`src/rtl/w_bit_serializer.sv`:
```
// Bit-serial weight loader: takes one packed word of N column weights and pushes them
// LSB first into the N per-column 1-bit weight FIFOs, all columns in lockstep.
module w_bit_serializer #(
    parameter int unsigned N        = 2,
    parameter int unsigned MAX_PREC = 8,
    parameter int unsigned CNT_W    = 16
) (
    input  logic                  clk,
    input  logic                  rst,
    input  logic [3:0]            precision,
    input  logic                  in_valid,
    output logic                  in_ready,
    input  logic [N*MAX_PREC-1:0] w_word,
    input  logic [N-1:0]          fifo_full,
    output logic                  wr_en,
    output logic [N-1:0]          w_dout,
    output logic                  busy,
    output logic [CNT_W-1:0]      words_sent
);

    localparam int unsigned PW = $clog2(MAX_PREC + 1);
    localparam int unsigned IW = (MAX_PREC > 1) ? $clog2(MAX_PREC) : 1;

    typedef enum logic [0:0] {StIdle, StShift} state_e;

    state_e                state_q, state_d;
    logic [IW-1:0]         idx_q, idx_d;
    logic [PW-1:0]         prec_q, prec_d;
    logic [PW-1:0]         prec_in;
    logic [MAX_PREC-1:0]   slot_q [N];
    logic [MAX_PREC-1:0]   slot_d [N];
    logic [CNT_W-1:0]      cnt_q, cnt_d;
    logic                  last_bit;
    logic                  accept;

    // Zero or out-of-range precision means full width.
    always_comb begin
        prec_in = PW'(precision);
        if (precision == 4'd0 || 32'(precision) > MAX_PREC) begin
            prec_in = PW'(MAX_PREC);
        end
    end

    // One shared full check keeps every column on the same bit index.
    always_comb begin
        wr_en    = 1'b0;
        busy     = 1'b0;
        in_ready = 1'b0;
        last_bit = 1'b0;
        w_dout   = '0;
        if (!rst) begin
            busy     = (state_q == StShift);
            wr_en    = busy && (fifo_full == '0);
            last_bit = wr_en && (32'(idx_q) + 32'd1 == 32'(prec_q));
            in_ready = (state_q == StIdle) || last_bit;
            if (busy) begin
                for (int c = 0; c < N; c++) begin
                    w_dout[c] = slot_q[c][idx_q];
                end
            end
        end
    end

    assign accept     = in_valid && in_ready;
    assign words_sent = cnt_q;

    always_comb begin
        state_d = state_q;
        idx_d   = idx_q;
        prec_d  = prec_q;
        cnt_d   = cnt_q;
        for (int c = 0; c < N; c++) begin
            slot_d[c] = slot_q[c];
        end

        if (accept) begin
            state_d = StShift;
            idx_d   = '0;
            prec_d  = prec_in;
            for (int c = 0; c < N; c++) begin
                slot_d[c] = w_word[c*MAX_PREC +: MAX_PREC];
            end
        end else if (last_bit) begin
            state_d = StIdle;
            idx_d   = '0;
        end else if (wr_en) begin
            idx_d = idx_q + IW'(1);
        end

        if (last_bit) begin
            cnt_d = cnt_q + CNT_W'(1);
        end
    end

    always_ff @(posedge clk) begin
        if (rst) begin
            state_q <= StIdle;
            idx_q   <= '0;
            prec_q  <= PW'(MAX_PREC);
            cnt_q   <= '0;
            for (int c = 0; c < N; c++) begin
                slot_q[c] <= '0;
            end
        end else begin
            state_q <= state_d;
            idx_q   <= idx_d;
            prec_q  <= prec_d;
            cnt_q   <= cnt_d;
            for (int c = 0; c < N; c++) begin
                slot_q[c] <= slot_d[c];
            end
        end
    end

endmodule
```
`config.mk`:
```
export PLATFORM = asap7
export DESIGN_NAME = w_bit_serializer
export DESIGN_NICKNAME = d
export VERILOG_FILES = /design/src/rtl/w_bit_serializer.sv
export SDC_FILE = /design/constraint.sdc
export NUM_CORES = 1
export LEC_CHECK = 0
export ABC_CLOCK_PERIOD_IN_PS = 240
export BUFFER_PORTS_ARGS = -buffer_cell BUFx2_ASAP7_75t_R
export CAP_MARGIN = 10
export CELL_PAD_IN_SITES_DETAIL_PLACEMENT = 0
export CELL_PAD_IN_SITES_GLOBAL_PLACEMENT = 1
export CORE_MARGIN = 1
export CORE_UTILIZATION = 31
export CORNER = BC
export DETAILED_ROUTE_END_ITERATION = 10
export MAX_ROUTING_LAYER = M5
export PLACE_DENSITY = 0.67
export SLEW_MARGIN = 5
export SYNTH_ARGS = -nofsm -noshare
export SYNTH_HDL_FRONTEND = slang
export SYNTH_SLANG_ARGS = --single-unit
```
`constraint.sdc`:
```
# times in ps, capacitances in fF
create_clock -name clk -period 240 [get_ports clk]
set_input_delay 48 -clock clk [delete_from_list [all_inputs] [get_ports clk]]
set_output_delay 48 -clock clk [all_outputs]
set_load 0.5 [all_outputs]
```
==> impl_metrics.yaml, run 1 <==
outcome:
  status: "complete, but fails checks"
  violations: "setup timing"
clock_tree:
  numClockSinks: 40
  clk_pin_slew_ps: 27
  h-tree-depth: 2
  ctsHoldBuffers: 0
  cts_root_buf: "BUFx2"
  cts_tree: "built"
  cts_buffers: 5
  clock_latency_ps: 39
  clock_path_buffers: 2
sta:
  final.setup_skew_ps: 3.06
  fin_ws_ps: -11.8
  finalCriticalPeriod_ps: 252
  max_freq_mhz: 3970
  fin_crit_sh_pct: 105
  finalHoldViolCount: 0
  relSlewSlack_pct: 73.2
  slew_violations: 0
  rsz0062_at_grt: "true"
  finalSetupViolCount: 3
  tightest_slew_ps: 85.8
yosys:
  ys.flop_type: "DFFHQNx1"
  synth_cell_types: 24
  syn-cell-area_um2: 32.3
  netlist_instances: 264
  avgSynthCellArea_um2: 0.122
  ys_ff_latch: 40
  synth_top_area_share_pct: 36.1
  synthArstFlopShare_pct: 0
  ys_warn_count: 1
  yosysSeqAreaShare_pct: 36.1
  yosysTopAreaCell: "DFFHQNx1"
  synth.net_count: 289
  yosys-top-cells-area: "DFFHQNx1, NOR2x1, OR3x1, OA21x2, XNOR2x2"
setup_path:
  cp_slowest_cell: "DFFHQNx2"
  arrival_ps: 204
  cp.required_ps: 192
  critPathCaptureType: "output port"
  cpPeakStageDelay_ps: 53
  cp_max_fo: 5
  critPathLaunchType: "register"
  path_cells: "XNOR2x2 > XNOR2x2 > AND4x1 > NOR2x1 > NOR2x1 > BUFx3"
  rrSetupSlack_ps: 10
  worstSetupPathType: "reg -> out"
  path_buf_inv: 1
  crit_family: "flip-flops"
pwr:
  ir_worst_vdd_mv: 2.73
  leakagePower_nw: 26.1
  power.density_nw_per_um2: 12400
grt:
  grt_pass1_vias: 2343
  grt_start_max_net_pins: 33
  grt_pass1_wl_mm: 1.03
  grt_use_total_pct: 6.81
  grt-ovfl-total: 0
final_layout:
  nFillCells: 546
  stdcell_count: 398
  drive_gt1_share_pct: 40.4
  layout_commonest_cell: "BUFx2"
  antennaDiodeCount: 0
  fin_nets: 348
  regArea_um2: 11.7
  area.growth.synth_to_final_pct: 21.3
  mostFrequentLayoutCells: "BUFx2, DFFHQNx1, NOR2x1, INVx1, OR3x1"
  post-route-util_pct: 38.6
  multi_input_comb_area_um2: 18.0
place:
  gp_congestion: 0.553
  dp_slack_ps: 16.7
  hpwl_um: 467
  placed_cells: 386
  port_buffers: 45
die:
  start_util_pct: 31.8
  die_x_um: 12.2
  boundaryPins: 46
  die_area_um2: 149
  row_count: 37
  core_um2: 101
  die_y_um: 12.2
detailed_routing:
  drt_iter0_markers: 42
  vias_per_cell: 5.90
  remaining_drc_errors: 0
  routedLengthm2_um: 271
  drtPass1Iterations: 2
  dr_wl_m4_um: 37
  wl_per_cell_um: 1.54
  wl_m3_um: 286
  wl_um: 612
  antenna_left: 0
  vias: 2347
worst_hold_path:
  min_path_type: "in -> reg"
flow_run:
  drv_cap: 0
==> cells by family after synthesis <==
| group | count (synthesis) | synth area share, % |
|---|---|---|
| buffers and inverters | 47 | 8.08 |
| AOI/OAI and AO/OA | 49 | 16.6 |
| xor gates and xnor gates | 13 | 6.46 |
| DFF | 40 | 36.1 |
| and+or+nand+nor | 115 | 32.7 |
==> worst register-to-register path, stage delays in order (launching register included) <==
cell and delay (ps):
DFFHQNx2 53, OR3x1 27, BUFx3 15, XNOR2x2 19, OR5x1 38, BUFx3 20
OR4x1 30, OA211x2 27
==> path summary, 6_finish.rpt <==
check                     start             end  cells after the start
hold / removal        w_word[2]    slot_q[0][2]                      2
setup / recovery       idx_q[0]        in_ready                      6
hold reg to reg   words_sent[4]   words_sent[4]                      1
setup reg to reg       idx_q[0]  words_sent[12]                      7
==> cells in the mapped netlist (3+ instances only) <==
cell	instances
AND2x2	5
AND3x1	7
AO21x1	7
BUFx2	14
DFFHQNx1	40
INVx1	31
NAND2x1	15
NOR2x1	32
OA211x2	12
OA21x2	18
OAI21x1	8
OR2x2	6
OR3x1	28
OR4x1	15
OR5x1	3
XNOR2x2	11
==> repair_timing <==
| item | 4_1_cts | 5_1_grt |
|---|---|---|
| endpoints found under the setup margin | 3 | 3 |
| setup buffers | 3 | 1 |
| gates resized for setup | 3 | 0 |
| pin swaps | 2 | 2 |
| cloned | 0 | 0 |
==> flip-flops by register name, summed over array words and instances, names as in the netlist <==
name        count
slot_q         16
words_sent     16
prec_q          4
idx_q           3
state_q         1
==> area by class of cell <==
class / instances / share of cell area (%)
Timing Repair Buffer: 68 / 13.6
Sequential cell: 40 / 29.8
Multi-Input combinational cell: 177 / 46.0
Tap cell: 74 / 5.51
Inverter: 31 / 3.46
Clock buffer: 8 / 1.60
==> routing by layer <==
metal / up-vias / part of all wire [%] / track usage (%)
M7: - / 0 / -
M5: 0 / 2.6 / 1.19
M6: 0 / 0 / -
M1: 1006 / - / -
M3: 100 / 47 / 10.5
M2: 1220 / 44 / 12.2
M4: 21 / 6.0 / 1.58
==> metrics by stage <==
step,hold WS [ps],setup TNS [ps],instance area [um^2],power [mW]
floorplan,37.3,0,32.3,0.346
global placement,40.2,0,38.1,0.364
detailed placement,39.7,0,38.1,0.364
CTS,19.9,-30.7,39.1,0.488
global route,17.9,-57.2,39.2,0.500
finish,20.2,-33.3,39.2,0.485
==> power by group <==
group          switching (mW)  total (mW)  internal [mW]
Sequential            0.00968       0.275          0.265
Combinational          0.0327      0.0791         0.0464
Clock                  0.0828       0.132         0.0488
Total                   0.125       0.485          0.360
Note: power is estimated with default switching activity, not from simulation.
==> run 2, diff against run 1 <==
--- a/config.mk
+++ b/config.mk
@@ -5,7 +5,7 @@
 export SDC_FILE = /design/constraint.sdc
 export NUM_CORES = 1
 export LEC_CHECK = 0
-export ABC_CLOCK_PERIOD_IN_PS = 240
+export ABC_CLOCK_PERIOD_IN_PS = 320
 export BUFFER_PORTS_ARGS = -buffer_cell BUFx2_ASAP7_75t_R
 export CAP_MARGIN = 10
 export CELL_PAD_IN_SITES_DETAIL_PLACEMENT = 0
==> constraint.sdc (replaced) <==
# times in ps, capacitances in fF
create_clock -name clk -period 320 [get_ports clk]
set_input_delay 64 -clock clk [delete_from_list [all_inputs] [get_ports clk]]
set_output_delay 64 -clock clk [all_outputs]
set_load 0.5 [all_outputs]
==> run 2 against run 1 <==
Effect of this change:
- the flow now finishes without violations
- sequential cell count did not move
- global-route usage fell by 0.055 points
- wire length fell by 0.49%
- worst hold slack improved by 16 ps
- critical path depth did not move
- first-iteration DRC count rose by 79%
- die area did not move
- design area fell by 3.7%
- clock power fell by 26%
- highest routed layer unchanged
==> impl_metrics.yaml, run 2 (same netlist as run 1, synthesis figures left out) <==
final_layout:
  nFillCells: 550
  stdcell_count: 382
  fin_nets: 332
  mostFrequentLayoutCells: "BUFx2, DFFHQNx1, NOR2x1, INVx1, OR3x1"
  drive_gt1_share_pct: 37.3
  layout_commonest_cell: "BUFx2"
  area.growth.synth_to_final_pct: 16.8
  final_area_um2: 37.7
  antennaDiodeCount: 0
detailed_routing:
  vias_per_cell: 5.88
  drtPass1Iterations: 3
  vias: 2246
  wl_um: 609
  antenna_left: 0
  drt_iter0_markers: 75
  remaining_drc_errors: 0
  wl_per_cell_um: 1.59
clock_tree:
  clock_path_buffers: 2
  cts_buffers: 5
  numClockSinks: 40
  cts_root_buf: "BUFx2"
  cts_tree: "built"
  h-tree-depth: 2
  cts_setup_buffers: 0
  clock_latency_ps: 39
  clk_pin_slew_ps: 27
sta:
  fin_tns_setup_ps: 0
  final.setup_skew_ps: 3.28
  tightest_slew_ps: 104
  rsz0062_at_grt: "false"
  max_freq_mhz: 3320
  slew_violations: 0
  fin_crit_sh_pct: 94.2
  finalCriticalPeriod_ps: 302
  relSlewSlack_pct: 67.6
  finalSetupViolCount: 0
  finalHoldViolCount: 0
setup_path:
  worstSetupPathType: "reg -> out"
  crit_family: "simple AND/OR/NAND/NOR gates"
  path_cells: "OR3x1 > XNOR2x2 > AND4x1 > NOR2x1 > NOR2x1 > BUFx2"
  critPathLaunchType: "register"
  cpPeakStageDelay_ps: 64
  cp_slowest_cell: "DFFHQNx2"
  critPathCaptureType: "output port"
  cp.required_ps: 256
  path_buf_inv: 1
  cp_max_fo: 12
  arrival_ps: 238
  path_common_cell: "NOR2x1"
  cp.depth: 6
  rr_worst_depth: 6
die:
  die_area_um2: 149
  boundaryPins: 46
  die_y_um: 12.2
  start_util_pct: 31.8
  row_count: 37
  die_x_um: 12.2
  core_um2: 101
worst_hold_path:
  min_path_type: "in -> reg"
  min_path_cells: 2
place:
  placed_cells: 374
  port_buffers: 45
  hpwl_um: 451
  place_area_um2: 37.1
  gp_congestion: 0.536
pwr:
  total_power_mw: 0.362
  leakagePower_nw: 23.9
  ir_worst_vdd_mv: 2.42
  power.density_nw_per_um2: 9590
grt:
  grt_start_max_net_pins: 33
  grt_use_total_pct: 6.76
  grt_pass1_wl_mm: 1.02
  grt-ovfl-total: 0
  grt_pass1_vias: 2206
outcome:
  status: "completed"
flow_run:
  drv_cap: 0
==> run 2: changes by cell type in the layout (fill, tap and decap cells not counted) <==
cell and change:
BUFx2 +1, BUFx3 -16, BUFx4f -1
==> run 2: area by class of cell <==
| cell class | count | area, um^2 | area share [%] |
|---|---|---|---|
| Multi-Input combinational cell | 177 | 18.0 | 47.7 |
| Sequential cell | 40 | 11.7 | 31.0 |
| Timing Repair Buffer | 52 | 3.89 | 10.3 |
| Tap cell | 74 | 2.16 | 5.72 |
| Inverter | 31 | 1.36 | 3.59 |
| Clock buffer | 8 | 0.627 | 1.66 |
==> run 2: path summary, 6_finish.rpt <==
path / end / slack [ps] / from
min reg2reg: words_sent[4] / 41 / words_sent[4]
max reg2reg: words_sent[7] / 66 / idx_q[0]
min: slot_q[0][3] / 36 / w_word[3]
max: in_ready / 18 / idx_q[0]
==> run 2: routing by layer <==
| layer | global-route usage [%] | wire length, um |
|---|---|---|
| M2 | 12.5 | 273 |
| M3 | 9.64 | 274 |
| M4 | 1.76 | 38 |
| M5 | 1.52 | 23 |
| M6 | - | 0 |
| M7 | - | 0 |
==> run 2: timing repair <==
action,CTS,global route
endpoints found under the setup margin,0,1
hold buffers,0,0
resized for setup,0,1
==> run 2: metrics by stage <==
stage / setup slack (ps) / utilization, % / hold WS (ps)
global placement: 56.0 / 36.6 / 39.8
finish: 18.5 / 37.2 / 36.2
global route: 8.91 / 37.2 / 32.9
detailed placement: 54.3 / 36.6 / 40.9
floorplan: 90.2 / - / 37.3
CTS: 7.83 / 37.2 / 35.1
==> run 2: power by group <==
group / total, mW / internal (mW) / switching, mW
Combinational: 0.0569 / 0.0335 / 0.0234
Sequential: 0.207 / 0.199 / 0.00810
Clock: 0.0981 / 0.0366 / 0.0616
Total: 0.362 / 0.269 / 0.0931
==> run 3, diff against run 2 <==
--- a/config.mk
+++ b/config.mk
@@ -15,7 +15,7 @@
 export CORNER = BC
 export DETAILED_ROUTE_END_ITERATION = 10
 export MAX_ROUTING_LAYER = M5
-export PLACE_DENSITY = 0.67
+export PLACE_DENSITY = 0.69
 export SLEW_MARGIN = 5
 export SYNTH_ARGS = -nofsm -noshare
 export SYNTH_HDL_FRONTEND = slang
==> run 3 against run 2 <==
Effect of this change:
- non-clock buffer count is the same
- global-route usage is 0.24 points lower
- largest cell class unchanged
- sequential power barely moved
- via count increased by 1.7%
- critical path depth unchanged
- die area unchanged
- sequential cell count unchanged
- highest routed layer unchanged
- combinational power about the same
- core utilization about the same
- design area about the same
- critical endpoint unchanged
==> impl_metrics.yaml, run 3 (same netlist as run 1, synthesis figures left out) <==
die:
  core_um2: 101
  die_y_um: 12.2
  die_x_um: 12.2
  start_util_pct: 31.8
  row_count: 37
  die_area_um2: 149
  boundaryPins: 46
clock_tree:
  h-tree-depth: 2
  ctsHoldBuffers: 0
  cts_setup_buffers: 0
  clk_pin_slew_ps: 27
  cts_tree: "built"
  cts_buffers: 5
  clock_latency_ps: 39
  cts_root_buf: "BUFx2"
  clock_path_buffers: 2
  numClockSinks: 40
  ctsResizeCount: 0
sta:
  slew_violations: 0
  fin_crit_sh_pct: 92.7
  finalCriticalPeriod_ps: 296
  whs_ps: 36.6
  final.setup_skew_ps: 3.50
  rsz0062_at_grt: "false"
  fin_tns_setup_ps: 0
  max_freq_mhz: 3370
  relSlewSlack_pct: 67.9
  tightest_slew_ps: 103
  finalSetupViolCount: 0
  finalHoldViolCount: 0
grt:
  grt-ovfl-total: 0
  grt_pass1_vias: 2217
  grt_pass1_wl_um: 991
  grt_use_total_pct: 6.52
  grt_start_max_net_pins: 28
pwr:
  power.density_nw_per_um2: 9580
  pwr-share-clk_pct: 27.0
  comb_power_share_pct: 15.8
  seqPwrFrac_pct: 57.2
  p_switching_mw: 0.0924
  switching_share_pct: 25.6
  power.internal_mw: 0.269
  ir_worst_vdd_mv: 2.91
  leakagePower_nw: 23.9
detailed_routing:
  wl_um: 593
  antenna_left: 0
  wl_per_cell_um: 1.55
  vias: 2284
  drtPass1Iterations: 3
  vias_per_cell: 5.98
  remaining_drc_errors: 0
  drt_iter0_markers: 26
final_layout:
  fin_nets: 332
  nFillCells: 545
  layout_commonest_cell: "BUFx2"
  final_area_um2: 37.7
  drive_gt1_share_pct: 37.0
  antennaDiodeCount: 0
  area.growth.synth_to_final_pct: 16.8
  multi_input_comb_area_um2: 18.0
  mostFrequentLayoutCells: "BUFx2, DFFHQNx1, NOR2x1, INVx1, OR3x1"
  regArea_um2: 11.7
place:
  hpwl_um: 444
  place_area_um2: 37.1
  port_buffers: 45
  gp_congestion: 0.529
flow_run:
  drv_cap: 0
setup_path:
  cp_max_fo: 8
  critPathLaunchType: "register"
  worstSetupPathType: "reg -> out"
  critPathCaptureType: "output port"
  arrival_ps: 232
  cp.required_ps: 256
worst_hold_path:
  min_path_type: "in -> reg"
outcome:
  status: "completed"
run 3: cell count changes in the layout (fill, tap and decap cells not counted):
cell      delta
DFFHQNx1     +1
DFFHQNx2     -1
run 3: stage by stage:
stage	utilization, %	total power, mW	setup slack [ps]	std cells
after floorplan	-	0.260	90.2	264
after global placement	36.6	0.271	58.7	374
after detailed placement	36.6	0.271	57.4	374
after CTS	37.2	0.365	22.5	382
after global routing	37.2	0.373	16.2	382
final	37.2	0.361	23.5	382
run 3: power groups by stage:
stage	logic (mW)	registers, mW	clock network [mW]
after global placement	0.0572	0.214	0
after floorplan	0.0466	0.213	0
after detailed placement	0.0573	0.214	0
after global routing	0.0599	0.207	0.105
final	0.0571	0.207	0.0975
after CTS	0.0575	0.207	0.101
run 3: worst max-delay path, stage by stage (launching register included):
cell and delay, ps:
DFFHQNx1 58, XNOR2x2 32, XNOR2x2 22, AND4x1 38, NOR2x1 19, NOR2x1 10
BUFx2 14
run 3: cell type report:
type / instances / share of cell area [%]
sequential: 40 / 30.9
clock buffer: 8 / 1.66
timing repair buffer: 52 / 10.3
inverter: 31 / 3.60
multi-input combinational: 177 / 47.8
tap: 74 / 5.72
run 3: final timing paths:
path	end	slack, ps	startpoint	depth (start not counted)
max	in_ready	24	idx_q[1]	6
min	slot_q[0][2]	37	w_word[2]	2
max reg2reg	words_sent[7]	77	words_sent[0]	6
min reg2reg	words_sent[4]	40	words_sent[4]	1
run 3: layer usage:
layer | share of wire [%] | wire length, um | track usage [%]
M7 | 0 | 0 | -
M6 | 0 | 0 | -
M5 | 3.5 | 21 | 1.41
M4 | 4.9 | 29 | 1.68
M3 | 45 | 265 | 9.14
M2 | 47 | 277 | 12.3
